### src/rtl/bus_mux_n.sv
// bus_mux_n: registered N-slave interconnect for a 68k-style master.
// Window decode, transfer latching, ack/read return and bus-error generation.
module bus_mux_n #(
    parameter int NSLAVES = 4,
    parameter int AW = 32,
    parameter int DW = 16,
    parameter logic [NSLAVES*AW-1:0] BASE = {
        32'h0010_0200, 32'h0010_0100, 32'h0010_0000, 32'h0000_0000
    },
    parameter logic [NSLAVES*AW-1:0] MASK = {
        32'hFFFF_FF00, 32'hFFFF_FF00, 32'hFFFF_FF00, 32'hFFF0_0000
    },
    parameter int TIMEOUT = 255
) (
    input  logic                  clk,
    input  logic                  reset,
    input  logic [DW-1:0]         master_write,
    output logic [DW-1:0]         master_read,
    input  logic [AW-1:0]         master_addr,
    input  logic                  master_uds,
    input  logic                  master_lds,
    output logic                  master_ack,
    output logic                  master_berr,
    output logic [DW-1:0]         slave_write,
    output logic [AW-1:0]         slave_addr,
    output logic [NSLAVES-1:0]    slave_uds,
    output logic [NSLAVES-1:0]    slave_lds,
    input  logic [NSLAVES*DW-1:0] slave_read,
    input  logic [NSLAVES-1:0]    slave_ack
);

    localparam int SW = (NSLAVES > 1) ? $clog2(NSLAVES) : 1;
    localparam int CW = $clog2(TIMEOUT);
    localparam logic [CW-1:0] CNT_MAX = CW'(TIMEOUT - 1);

    typedef enum logic [1:0] {
        IDLE,
        ACTIVE,
        DONE,
        ERR
    } state_t;

    state_t          state;
    logic [SW-1:0]   sel;
    logic [CW-1:0]   cnt;
    logic            hit;
    logic [SW-1:0]   hit_idx;
    logic [NSLAVES-1:0] hit_oh;
    logic            strobe;

    assign strobe = master_uds | master_lds;

    // Descending scan so the lowest matching index is the one left standing.
    always_comb begin
        hit = 1'b0;
        hit_idx = '0;
        for (int i = NSLAVES - 1; i >= 0; i--) begin
            if ((master_addr & MASK[i*AW +: AW]) == BASE[i*AW +: AW]) begin
                hit = 1'b1;
                hit_idx = SW'(i);
            end
        end
        hit_oh = NSLAVES'(1) << hit_idx;
    end

    always_ff @(posedge clk) begin
        if (reset) begin
            state       <= IDLE;
            sel         <= '0;
            cnt         <= '0;
            master_read <= '0;
            master_ack  <= 1'b0;
            master_berr <= 1'b0;
            slave_write <= '0;
            slave_addr  <= '0;
            slave_uds   <= '0;
            slave_lds   <= '0;
        end else begin
            unique case (state)
                IDLE: begin
                    if (strobe) begin
                        slave_addr  <= master_addr;
                        slave_write <= master_write;
                        sel         <= hit_idx;
                        cnt         <= '0;
                        if (hit) begin
                            slave_uds <= master_uds ? hit_oh : '0;
                            slave_lds <= master_lds ? hit_oh : '0;
                            state     <= ACTIVE;
                        end else begin
                            master_berr <= 1'b1;
                            state       <= ERR;
                        end
                    end
                end
                ACTIVE: begin
                    if (!strobe) begin
                        slave_uds <= '0;
                        slave_lds <= '0;
                        cnt       <= '0;
                        state     <= IDLE;
                    end else if (slave_ack[sel]) begin
                        master_read <= slave_read[sel*DW +: DW];
                        master_ack  <= 1'b1;
                        slave_uds   <= '0;
                        slave_lds   <= '0;
                        cnt         <= '0;
                        state       <= DONE;
                    end else if (cnt == CNT_MAX) begin
                        master_berr <= 1'b1;
                        slave_uds   <= '0;
                        slave_lds   <= '0;
                        cnt         <= '0;
                        state       <= ERR;
                    end else begin
                        cnt <= cnt + 1'b1;
                    end
                end
                DONE: begin
                    if (!strobe) begin
                        master_ack <= 1'b0;
                        state      <= IDLE;
                    end
                end
                ERR: begin
                    if (!strobe) begin
                        master_berr <= 1'b0;
                        state       <= IDLE;
                    end
                end
            endcase
        end
    end

endmodule
### config.mk
export PLATFORM = ihp-sg13g2
export DESIGN_NAME = bus_mux_n
export DESIGN_NICKNAME = d
export VERILOG_FILES = /design/src/rtl/bus_mux_n.sv
export SDC_FILE = /design/constraint.sdc
export NUM_CORES = 1
export LEC_CHECK = 0
export ABC_AREA = 1
export BUFFER_PORTS_ARGS = -buffer_cell sg13g2_buf_2
export CORE_MARGIN = 25
export CORE_UTILIZATION = 46
export CTS_CLUSTER_DIAMETER = 50
export DETAILED_ROUTE_END_ITERATION = 16
export GPL_ROUTABILITY_DRIVEN = 1
export GPL_TIMING_DRIVEN = 0
export PLACE_DENSITY = 0.79
export RECOVER_POWER = 100
export SYNTH_ARGS = -nofsm -noshare
export SYNTH_HDL_FRONTEND = slang
export SYNTH_SLANG_ARGS = --single-unit
### constraint.sdc
create_clock -name clk -period 1.15 [get_ports clk]
set_clock_uncertainty 0.1 [all_clocks]
set_input_delay 0.0575 -clock clk [delete_from_list [all_inputs] [get_ports clk]]
set_output_delay 0.0575 -clock clk [all_outputs]
set_load 0.02 [all_outputs]
; ---- After elaboration in Yosys (flattened, before gate mapping)
; Cells that the tools add are included.
; Widths: inputs -> output; s select.
[classes]
add_sub_neg = 1
magnitude_cmp = 1
eq_ne = 18
shift = 2
muxes = 43
bitwise = 1
reduce_logical = 13
[ops]
columns = op, count
row1 = $eq 24x13->1 const B, 3
row2 = $shiftx 64x7->16, 1
row3 = $mux 4, 9
row4 = $logic_not 32->1, 1
row5 = $mux 8, 4
row6 = $mux 2, 10
row7 = $ne 2x2->1 const B, 10
row8 = $pmux 4 s2, 2
row9 = $pmux 8 s2, 1
row10 = $mux 1, 13
row11 = $add 8x1->8 const B, 1
row12 = $eq 8x8->1 const B, 1
row13 = $reduce_and 4->1, 2
row14 = $reduce_and 7->1, 1
row15 = $pmux 2 s3, 1
row16 = $reduce_and 3->1, 2
row17 = $eq 2x2->1 const B, 2
row18 = $ne 4x4->1 const B, 1
row19 = $reduce_and 2->1, 2
row20 = $reduce_bool 2->1, 2
row21 = $shl 1x2->4 const A, 1
row22 = $lt 2x3->1 const B, 1
row23 = $pmux 1 s3, 1
row24 = $reduce_bool 3->1, 1
row25 = 6 further kinds, 6
[totals]
regBits = 86

; ---- Longest topological paths before layout
; Gate-level depths: netlist (run 1).
[logic_depth]
word_depth = 10
depth_mapped = 12
mapped_depth_nobuf = 11

; ---- Worst setup path before layout (run 1)
; Ideal clock, no wire load.
[synth_timing]
kind = register to register
from = reg sel[0]
to = reg slave_lds[0]
setup_time_ps = 119
arrival_time_ps = 1002
required_ps = 931
slack_ps = -71
stages_incl_launch_ff = 11
path_buffers = 1
cell_sequence = dfrbpq_1 buf_16 nand2_1 nand3_1 nand2_2 nand3_1 inv_2 nor2_2 nand2_2 nand2b_2 nor2b_2
[synth_between]
elab_chain_len = 5
elab_cells_between_ends = 7
cone_classes = eq/ne: 1 / mux: 5 / reduce/logical: 1
[synth_rtl]
columns = element, line_no
row1 = "start, declared", 44  ; logic [SW-1:0] sel;
row2 = "start signal, assigned", 84  ; sel <= hit_idx;
row3 = $bmux 1 s2 *, 102  ; end else if (slave_ack[sel]) begin
row4 = $mux 1 (not written as such) *, 102
row5 = $mux 4, 102
row6 = $mux 4, 97  ; if (!strobe) begin
row7 = $pmux 4 s2, 79  ; unique case (state)
row8 = "end signal, assigned", 88  ; slave_lds <= master_lds ? hit_oh : '0;
row9 = "end, declared", 27  ; output logic [NSLAVES-1:0] slave_lds,
; Every way passes the cells marked *; elsewhere a longest branch is shown, timed or not. The select of a mux whose other input is x is not followed.
; A chain may end at the register's enable or synchronous reset.

; ---- Worst setup path in the final report (run 1)
[layout_timing]
from = reg sel[0]
to = reg slave_uds[2]
[layout_between]
elab_chain_len = 5
elab_cells_between_ends = 7
cone_classes = eq/ne: 1 / mux: 5 / reduce/logical: 1
[layout_rtl]
columns = element, line_no
row1 = $bmux 1 s2 *, 102
row2 = $mux 1 (not written as such) *, 102
row3 = $mux 4, 102
row4 = $mux 4, 97
row5 = $pmux 4 s2, 79
row6 = "end signal, assigned", 87  ; slave_uds <= master_uds ? hit_oh : '0;
row7 = "end, declared", 26  ; output logic [NSLAVES-1:0] slave_uds,
; Marked as above.

==> results of run 1 <==
path summary, 6_finish.rpt:
check                      start            to  slack, ns  cells past startpoint
setup / recovery          sel[0]  slave_uds[2]      -0.21                     13
hold / removal    master_addr[8]        sel[1]       0.02                      7
setup reg to reg          sel[0]  slave_uds[2]      -0.21                     13
hold reg to reg      master_berr   master_berr       0.20                      2
power by group through the flow:
| stage | clock [W] | combinational (W) | sequential [W] |
|---|---|---|---|
| 6_report | 0.00187 | 0.00309 | 0.00485 |
| 5_1_grt | 0.00201 | 0.00331 | 0.00488 |
| 4_1_cts | 0.00189 | 0.00285 | 0.00484 |
| 3_5_place_dp | 0 | 0.00222 | 0.00488 |
| 3_3_place_gp | 0 | 0.00207 | 0.00485 |
| 2_1_floorplan | 0 | 0.00109 | 0.00509 |
cells in the mapped netlist:
library cell | number | area share, %
nand2b_1 | 20 | 2.2
o21ai_1 | 71 | 7.7
xnor2_1 | 2 | 0.35
a21oi_1 | 89 | 9.7
dfrbpq_1 | 86 | 51
nand4_1 | 1 | 0.13
mux2_1 | 16 | 3.5
nor3_2 | 1 | 0.20
buf_16 | 1 | 0.54
nand3b_1 | 1 | 0.15
nor2_1 | 28 | 2.4
a22oi_1 | 16 | 2.1
inv_4 | 1 | 0.13
nor2b_1 | 8 | 0.87
inv_16 | 1 | 0.41
buf_1 | 24 | 2.1
inv_2 | 2 | 0.17
nand2b_2 | 8 | 1.4
tiehi | 1 | 0.087
buf_2 | 6 | 0.65
nand2_1 | 35 | 3.1
buf_8 | 1 | 0.28
buf_4 | 2 | 0.35
nor3_1 | 9 | 0.98
nand3_1 | 13 | 1.4
nand2_2 | 8 | 1.0
nor2b_2 | 8 | 1.2
inv_1 | 75 | 4.9
nor2_2 | 10 | 1.3
registers in the layout (all words and copies together) (netlist names):
name / cells
sel: 2
master_berr: 1
master_ack: 1
slave_addr: 32
state: 2
master_read: 16
slave_write: 16
slave_lds: 4
slave_uds: 4
cnt: 8
cell usage in the layout, fill, tap and decap left out, drive strengths merged:
cell         count
dlygate4sd3    117
nor2b           16
nand3           13
tiehi           86
xnor2            2
buf            306
a22oi           16
o21ai           71
nand3b           1
nor2            38
nand2           43
dfrbpq          86
nand2b          28
inv             89
nor3            10
mux2            16
a21oi           89
nand4            1
logic make-up after synthesis:
kind of cell / share of synthesized area [%]
simple gates: 16.39
mux: 3.488
flops: 50.61
buf+inv: 9.547
other cells: 0.08719
xor+xnor: 0.3488
compound gates: 19.52
per-stage QoR:
step	setup WS (ns)	power (W)	util, %	cells
2_1_floorplan	-0.05278	0.006180	-	629
3_3_place_gp	-0.1846	0.006921	60.41	822
3_5_place_dp	-0.6095	0.007101	61.76	855
4_1_cts	-0.1160	0.009579	78.35	1016
5_1_grt	-0.3007	0.01019	79.29	1028
6_report	-0.2129	0.009804	79.29	1028
per-layer routing:
layer   wire, um  global-route usage, %  vias up
Metal5        12                      0        -
Metal2     15870                  30.09     2641
Metal1         -                      -     2733
Metal3     12000                  16.05      304
Metal4      2565                  2.239        8
critical path, cell delays in order, from the launching register on:
cell and delay (ns):
dfrbpq_2 0.21, buf_16 0.09, inv_16 0.03, buf_16 0.06
nand2_2 0.04, nand2_2 0.04, nand2_2 0.07, nand3_1 0.08
inv_2 0.06, nor2_2 0.11, nand2_2 0.12, buf_8 0.11
nand2b_2 0.03, nor2b_2 0.10
final cells by class:
class                   count  area share [%]
clock inverters            10          0.3874
repair buffers            375           31.69
clock buffers              17           2.790
plain buffers              31           3.074
multi-input cells         344           24.23
flip-flops and latches     86           30.03
inverters                  79           3.358
tie cells                  86           4.443
what timing repair did:
action | 4_1_cts | 5_1_grt
setup endpoints to repair | 86 | 80
pin swaps | 12 | 11
gates cloned | 0 | 0
setup buffers | 50 | 12
gates resized for setup | 79 | 26
endpoints found under the hold margin | 73 | 0
hold buffers | 117 | 0
==> flow_summary.toml, run 1 <==
[place]
placed_area_um2 = 10940
place.gp.congestion = 0.6216
place.port_buffers = 193
dp_hpwl_um = 19540

[clock_tree]
clockRootBuffer = "buf_4"
clk_pin_slew_worst_paths_ns = 0.04
cts_tree = "done"
clock-sinks = 86
h-tree-depth = 4
cts_made_buffers = 17
worstSkewPairLatency_ns = 0.33
cts_buffer_depth = 2

[logic_synthesis]
ys_types = 29
yosysSeqAreaShare_pct = 50.61
avgSynthCellArea_um2 = 15.30
yosys_warnings = 1
postSynthCellCount = 544
syn_area_um2 = 8324
ys_ff_latch = 86

[sta]
finalCritPeriodShare_pct = 118.5
min_period_ns = 1.363
drv_fanout = 1
setup-tns-final_ns = -6.108
setup-violations-final = 80
rsz0062_at_grt = "yes"
fmaxAchievable_mhz = 733.7
slew_headroom_pct = 90.83
maxSlewViolCount = 0
whs_ns = 0.01875
fin_ws_ns = -0.2129
tightest_slew_ns = 0.2300
hold_violations = 0

[global_route]
antenna_found_initial = 0
grt_pass1_vias = 5693
gr-usage-all-layers_pct = 11.62
grt_max_degree = 17
grt_pass1_wl_um = 43780
grt_overflow = 0

[finish]
fillers = 709
antennaDiodeCount = 0
multiInputGateArea_um2 = 3404
syn2layout_area_growth_pct = 68.77
nNetsFinal = 1140
drive_above_1_share_pct = 23.74
stdcell_area_um2 = 14050
register_area_um2 = 4218

[drt]
viasPerCell = 5.531
vias = 5686
drt-initial-drc-count = 538
firstDrtPassIters = 5
wire_per_inst_um = 29.61
postRouteAntennaNets = 0
wirelength_um = 30440
post-route-drc-count = 0

[pwr]
power.internal_w = 0.007308
power_frac_clock_pct = 19.0
power.density_nw_per_um2 = 697.8
pwr-share-seq_pct = 49.4
p_leak_nw = 365.2
peakVddDrop_mv = 11.02
switching_share_pct = 25.46
comb_power_share_pct = 31.5
switching_power_w = 0.002496

[critical_path]
critical_path_class = "flop to flop"
worst_setup_path_end_kind = "flop"
crit_fanout = 6
cp.required_ns = 1.26
cp-start-kind = "flop"
cp.arrival_ns = 1.47

[floorplan]
io_pins = 194
dieWidth_um = 184.5
start_util_pct = 46.98
coreArea_um2 = 17720
well_tap_count = 0
fp-row-count = 35
fp.dieH_um = 184.5
dieArea_um2 = 34050

[run_status]
failed_checks = "fanout limit, setup timing"
status = "finished, violations left"

[min_path]
holdCritPathClass = "input port to flop"

[run]
maxCapViolCount = 0
No activity file was read; power rests on OpenSTA's default activity.
==> inputs of run 2 (changes only) <==
--- a/config.mk
+++ b/config.mk
@@ -8,13 +8,12 @@
 export ABC_AREA = 1
 export BUFFER_PORTS_ARGS = -buffer_cell sg13g2_buf_2
 export CORE_MARGIN = 25
-export CORE_UTILIZATION = 46
+export CORE_UTILIZATION = 35
 export CTS_CLUSTER_DIAMETER = 50
 export DETAILED_ROUTE_END_ITERATION = 16
 export GPL_ROUTABILITY_DRIVEN = 1
 export GPL_TIMING_DRIVEN = 0
-export PLACE_DENSITY = 0.79
-export RECOVER_POWER = 100
+export RECOVER_POWER = 50
 export SYNTH_ARGS = -nofsm -noshare
 export SYNTH_HDL_FRONTEND = slang
 export SYNTH_SLANG_ARGS = --single-unit
==> run 2 against run 1 <==
The run still ends with fanout limit, setup timing unresolved. Largest cell class unchanged. Power rose by 14%. Global-route usage fell by 3.2 points. Critical endpoint is now slave_lds[3]. Maximum frequency increased by 1.8%. Core utilization shrank 16 points. Die area up 22%. Sequential power hardly changed. First-iteration DRC count down 37%. Design area is 5.2% higher. Sequential share of layout area is 1.5 points lower. Worst setup slack better by 0.024 ns. Critical path depth increased by 1. Critical path type unchanged. Clock power rose by 65%.
==> flow_summary.toml, run 2 (same netlist as run 1, synthesis figures left out) <==
[critical_path]
cp.arrival_ns = 1.42
r2r_start = "sel[0]"
worst_r2r_path_depth = 14
critical_path_class = "flop to flop"
r2r_slack_ns = -0.19
worstReg2RegEnd = "slave_lds[3]"
critPathLaunch = "sel[0]"
worst_setup_path_end_kind = "flop"
cp-start-kind = "flop"
crit_fanout = 6
cp.required_ns = 1.23

[run]
maxCapViolCount = 0

[drt]
drt-initial-drc-count = 337
postRouteAntennaNets = 0
post-route-drc-count = 0
vias = 5236
dr_wl_metal4_um = 990
wire_per_inst_um = 26.35
viasPerCell = 5.098
wirelength_um = 27060
wl_metal2_um = 14670
firstDrtPassIters = 4
wl_metal3_um = 11400

[pwr]
p_leak_nw = 674.5
peakVddDrop_mv = 7.724
power.density_nw_per_um2 = 759.1

[clock_tree]
clk_pin_slew_worst_paths_ns = 0.03
cts_made_buffers = 17
worstSkewPairLatency_ns = 0.30
cts_buffer_depth = 2
clockRootBuffer = "buf_8"
h-tree-depth = 4
cts_tree = "done"
clock-sinks = 86

[global_route]
grt_pass1_wl_um = 38780
grt_max_degree = 17
gr-usage-all-layers_pct = 8.429
grt_pass1_vias = 5297
antenna_found_initial = 0
grt_overflow = 0

[run_status]
status = "finished, violations left"
failed_checks = "fanout limit, setup timing"

[finish]
largest_reg_flops = 32
syn2layout_area_growth_pct = 77.61
top_register = "slave_addr"
drive_above_1_share_pct = 28.43
nNetsFinal = 1139
fillers = 1157
instances_no_fill = 1027
final_util_pct = 63.66
top_regs = "slave_addr: 32 flops, master_read: 16 flops, slave_write: 16 flops"
final_common_cell = "buf_2"
mostFrequentLayoutCells = "buf_2, dlygate4sd3_1, buf_1"
antennaDiodeCount = 0

[place]
place.port_buffers = 193
placedCellCount = 855
dp_hpwl_um = 19190
place.gp.congestion = 0.5789

[sta]
fmaxAchievable_mhz = 746.8
rsz0062_at_grt = "yes"
setup-violations-final = 37
tightest_slew_ns = 0.2098
hold_violations = 0
slew_headroom_pct = 91.63
fin_ws_ns = -0.1891
min_period_ns = 1.339
drv_fanout = 1
finalCritPeriodShare_pct = 116.4
maxSlewViolCount = 0
setup-tns-final_ns = -4.170

[floorplan]
well_tap_count = 0
start_util_pct = 35.84
io_pins = 194
dieWidth_um = 204.2
fp-row-count = 40
fp.dieH_um = 204.2
dieArea_um2 = 41710
coreArea_um2 = 23220

[min_path]
hold_depth = 4
min_from = "slave_read[32]"
whs_endpoint = "master_read[0]"
holdCritPathClass = "input port to flop"
[run 2: changes by cell type in the layout (fill, tap and decap cells not counted), moves of 7 or more]
cell / previous run / this run
a21oi_2: 3 / 10
buf_16: 9 / 29
dlygate4sd3_1: 117 / 108
buf_2: 135 / 162
buf_1: 124 / 87
a21oi_1: 86 / 79
[run 2: layout make-up]
class	count	area, um^2	area share (%)
Clock buffer	17	749.3	5.068
Clock inverter	10	54.43	0.3681
Multi-Input combinational cell	344	3424	23.16
Buffer	30	475.4	3.215
Tie cell	86	624.2	4.221
Timing Repair Buffer	375	4768	32.25
Inverter	79	473.6	3.203
Sequential cell	86	4217	28.52
[run 2: worst max path at each step]
| stage | slack, ns | end |
|---|---|---|
| global route | -0.28 | master_read[7] |
| finish | -0.19 | slave_lds[3] |
| floorplan | -0.05 | slave_lds[0] |
| CTS | -0.18 | slave_uds[3] |
| global placement | -0.23 | slave_lds[2] |
| detailed placement | -0.75 | slave_lds[2] |
[run 2: stage by stage]
stage	setup WS, ns	power (W)	cell area, um^2	hold WS (ns)
CTS	-0.1774	0.01081	14190	0.0004345
global placement	-0.2320	0.006979	10700	0.1214
floorplan	-0.05278	0.006180	8952	0.01022
global route	-0.2777	0.01163	14790	0.01041
detailed placement	-0.7545	0.007098	10940	0.1202
finish	-0.1891	0.01122	14790	0.01320
[run 2: power by group]
group	total, W	switching [W]	internal, W
Sequential	0.00484	0.000164	0.00468
Combinational	0.00329	0.00150	0.00180
Clock	0.00309	0.000980	0.00211
Total	0.0112	0.00264	0.00858
[run 2: repair_timing]
item                                    in CTS  in global routing
endpoints found under the setup margin      86                 81
gates resized for setup                     83                 66
hold buffers                               107                  1
setup buffers                               33                 19
pin swaps                                   13                 17
hold endpoints to repair                    71                  1
[run 2: critical path, cell delays in order (launching register included)]
cell	delay (ns)
dfrbpq_2	0.20
buf_16	0.09
inv_16	0.03
buf_16	0.06
nand2_2	0.04
nand2_2	0.03
nand2_2	0.07
nand3_1	0.07
inv_2	0.04
nor2_2	0.08
buf_8	0.10
nand2_2	0.08
buf_8	0.11
nand2b_2	0.03
nor2b_2	0.09
[run 2: layer usage]
| layer | GRT usage, % | vias up | share of wire [%] |
|---|---|---|---|
| Metal5 | 0 | - | 0.0074 |
| Metal4 | 0.5157 | 2 | 3.7 |
| Metal1 | - | 2727 | - |
| Metal2 | 21.53 | 2396 | 54 |
| Metal3 | 12.69 | 111 | 42 |
==> inputs of run 3 (changes only) <==
--- a/config.mk
+++ b/config.mk
@@ -5,7 +5,6 @@
 export SDC_FILE = /design/constraint.sdc
 export NUM_CORES = 1
 export LEC_CHECK = 0
-export ABC_AREA = 1
 export BUFFER_PORTS_ARGS = -buffer_cell sg13g2_buf_2
 export CORE_MARGIN = 25
 export CORE_UTILIZATION = 35
==> run 3 against run 2 <==
The flow still finishes with violations (fanout limit, setup timing). Hold slack gained 0.0022 ns. Global-route usage shrank 0.43 points. Register-to-register slack lost 0.07 ns. Core utilization shrank 3.5 points. Non-clock buffer count shrank 71. Combinational power shrank 65%. Worst setup slack lost 0.071 ns. Critical endpoint is now slave_uds[3].
==> flow_summary.toml, run 3 <==
[run_status]
status = "finished, violations left"
failed_checks = "fanout limit, setup timing"

[finish]
top_register = "slave_addr"
largest_reg_flops = 32
instances_no_fill = 850
mostFrequentLayoutCells = "buf_2, buf_1, tiehi"
syn2layout_area_growth_pct = 68.14
fillers = 1133
nNetsFinal = 962
final_common_cell = "buf_2"
antennaDiodeCount = 0
top_regs = "slave_addr: 32 flops, master_read: 16 flops, slave_write: 16 flops"
drive_above_1_share_pct = 35.65

[sta]
setup-violations-final = 35
fmaxAchievable_mhz = 709.1
slew_headroom_pct = 86.29
finalCritPeriodShare_pct = 122.6
tightest_slew_ns = 0.3439
drv_fanout = 1
min_period_ns = 1.410
whs_ns = 0.01544
fin_ws_ns = -0.2602
maxSlewViolCount = 0
rsz0062_at_grt = "yes"
hold_violations = 0

[clock_tree]
worstSkewPairLatency_ns = 0.29
cts_buffer_depth = 2
h-tree-depth = 4
clockRootBuffer = "buf_8"
clk_pin_slew_worst_paths_ns = 0.03
clock-sinks = 86
cts_tree = "done"
cts_made_buffers = 17

[logic_synthesis]
synth_top_area_share_pct = 53.31
avgSynthCellArea_um2 = 18.00
ys_ff_latch = 86
syn_area_um2 = 7904
yosys.area_share.simple_pct = 20.82
synth_compound_area_share_pct = 9.068
synth_most_common_cell = "nand2_1"
synth_ff_type = "dfrbpq_1"
synth_mux_area_share_pct = 10.03
synth_area_leaders = "dfrbpq_1, nand2_1, a21oi_1"
synth_comb_area_leader = "simple AND/OR/NAND/NOR gates"
yosysSeqAreaShare_pct = 53.31
synthXorXnorAreaFrac_pct = 1.653
postSynthCellCount = 439
yosys_warnings = 1
ys_types = 34
yosys.area.top_type = "dfrbpq_1"
yosys-top-cells-count = "nand2_1, dfrbpq_1, a21oi_1"

[pwr]
peakVddDrop_mv = 7.496
power_w = 0.008516
power.density_nw_per_um2 = 640.9
p_leak_nw = 665.2

[critical_path]
cp.required_ns = 1.22
r2r_slack_ns = -0.26
path_depth = 7
r2r_start = "sel[0]"
crit_fanout = 8
worstReg2RegEnd = "slave_uds[3]"
cp_slowest_cell = "mux4_1"
path_buf_inv = 3
cp.arrival_ns = 1.48
worst_r2r_path_depth = 7
slowest_delay_ns = 0.24
cp-start-kind = "flop"
crit_path_cell_trace = "buf_16 -> mux4_1 -> buf_2 -> nand3b_1 -> and4_1 -> buf_8 -> mux2_1"
cp_top_family = "multiplexers"
critical_path_class = "flop to flop"
worst_setup_path_end_kind = "flop"

[min_path]
whs_endpoint = "slave_addr[8]"
holdCritPathClass = "input port to flop"
hold_depth = 4
min_from = "master_addr[8]"

[place]
place.port_buffers = 190
placedCellCount = 741
place.gp.congestion = 0.6072
dp_hpwl_um = 18410

[floorplan]
well_tap_count = 0
dieArea_um2 = 40110
fp.dieH_um = 200.3
fp-row-count = 39
io_pins = 194
start_util_pct = 35.80
coreArea_um2 = 22080
dieWidth_um = 200.3

[drt]
vias = 4517
firstDrtPassIters = 4
drt-initial-drc-count = 221
postRouteAntennaNets = 0
wirelength_um = 24530
post-route-drc-count = 0
wire_per_inst_um = 28.86
viasPerCell = 5.314

[global_route]
grt_overflow = 0
gr-usage-all-layers_pct = 7.999
antenna_found_initial = 0
grt_pass1_vias = 4725
grt_max_degree = 17
grt_pass1_wl_um = 34880

[run]
maxCapViolCount = 0
==> run 3: worst max-delay path by stage <==
stage,start,endpoint,slack [ns]
after floorplan,sel[0],master_read[0],-0.06
after global placement,master_addr[19],slave_lds[2],-0.22
after detailed placement,sel[0],master_read[3],-0.75
after CTS,sel[0],slave_lds[3],-0.29
after global routing,sel[0],slave_lds[3],-0.32
final,sel[0],slave_uds[3],-0.26
==> run 3: routing by layer <==
metal / vias up / GRT usage [%] / wire length, um
Metal5: - / 0 / 7
Metal4: 2 / 0.3462 / 780
Metal3: 107 / 11.26 / 9519
Metal2: 2098 / 21.57 / 14230
Metal1: 2310 / - / -
==> run 3: what timing repair did <==
item	4_1_cts	5_1_grt
endpoints found under the hold margin	53	0
setup endpoints to repair	86	83
pin swaps	32	24
setup buffers	23	13
gates resized for setup	114	65
hold buffers	57	0
==> run 3: cell type report <==
class                      instances  area, um^2  area share (%)
buffer                            26       402.8           3.031
sequential                        86        4218           31.74
tie                               86       624.2           4.697
multi-input combinational        313        3665           27.58
clock buffer                      17       749.3           5.639
inverter                           4       21.77          0.1638
clock inverter                    10       54.43          0.4096
timing repair buffer             308        3553           26.73
==> run 3: metrics by stage <==
| step | TNS (ns) | cell area [um^2] | setup WS [ns] | util [%] |
|---|---|---|---|---|
| floorplan | -0.9042 | 8559 | -0.05593 | - |
| global placement | -9.640 | 10280 | -0.2243 | 46.57 |
| detailed placement | -35.31 | 10480 | -0.7542 | 47.46 |
| CTS | -7.653 | 13010 | -0.2922 | 58.93 |
| global route | -9.441 | 13290 | -0.3159 | 60.19 |
| finish | -7.101 | 13290 | -0.2602 | 60.19 |
==> run 3: cell families (layout without fill, tap and decap cells) <==
| kind of cell | count (synthesis) | count (layout) |
|---|---|---|
| mux | 25 | 25 |
| other cells | 1 | 86 |
| buf+inv | 39 | 365 |
| simple gates | 201 | 201 |
| xor+xnor | 9 | 9 |
| flops | 86 | 86 |
| compound gates | 78 | 78 |
==> run 3: worst register-to-register path, stage delays in order (launching register included) <==
cell	delay (ns)
dfrbpq_2	0.22
buf_16	0.09
mux4_1	0.24
buf_2	0.09
nand3b_1	0.16
and4_1	0.16
buf_8	0.10
mux2_1	0.14
==> run 3: power breakdown <==
part	internal, W	switching (W)
Combinational	0.000609	0.000537
Sequential	0.00424	0.0000500
Clock	0.00211	0.000977
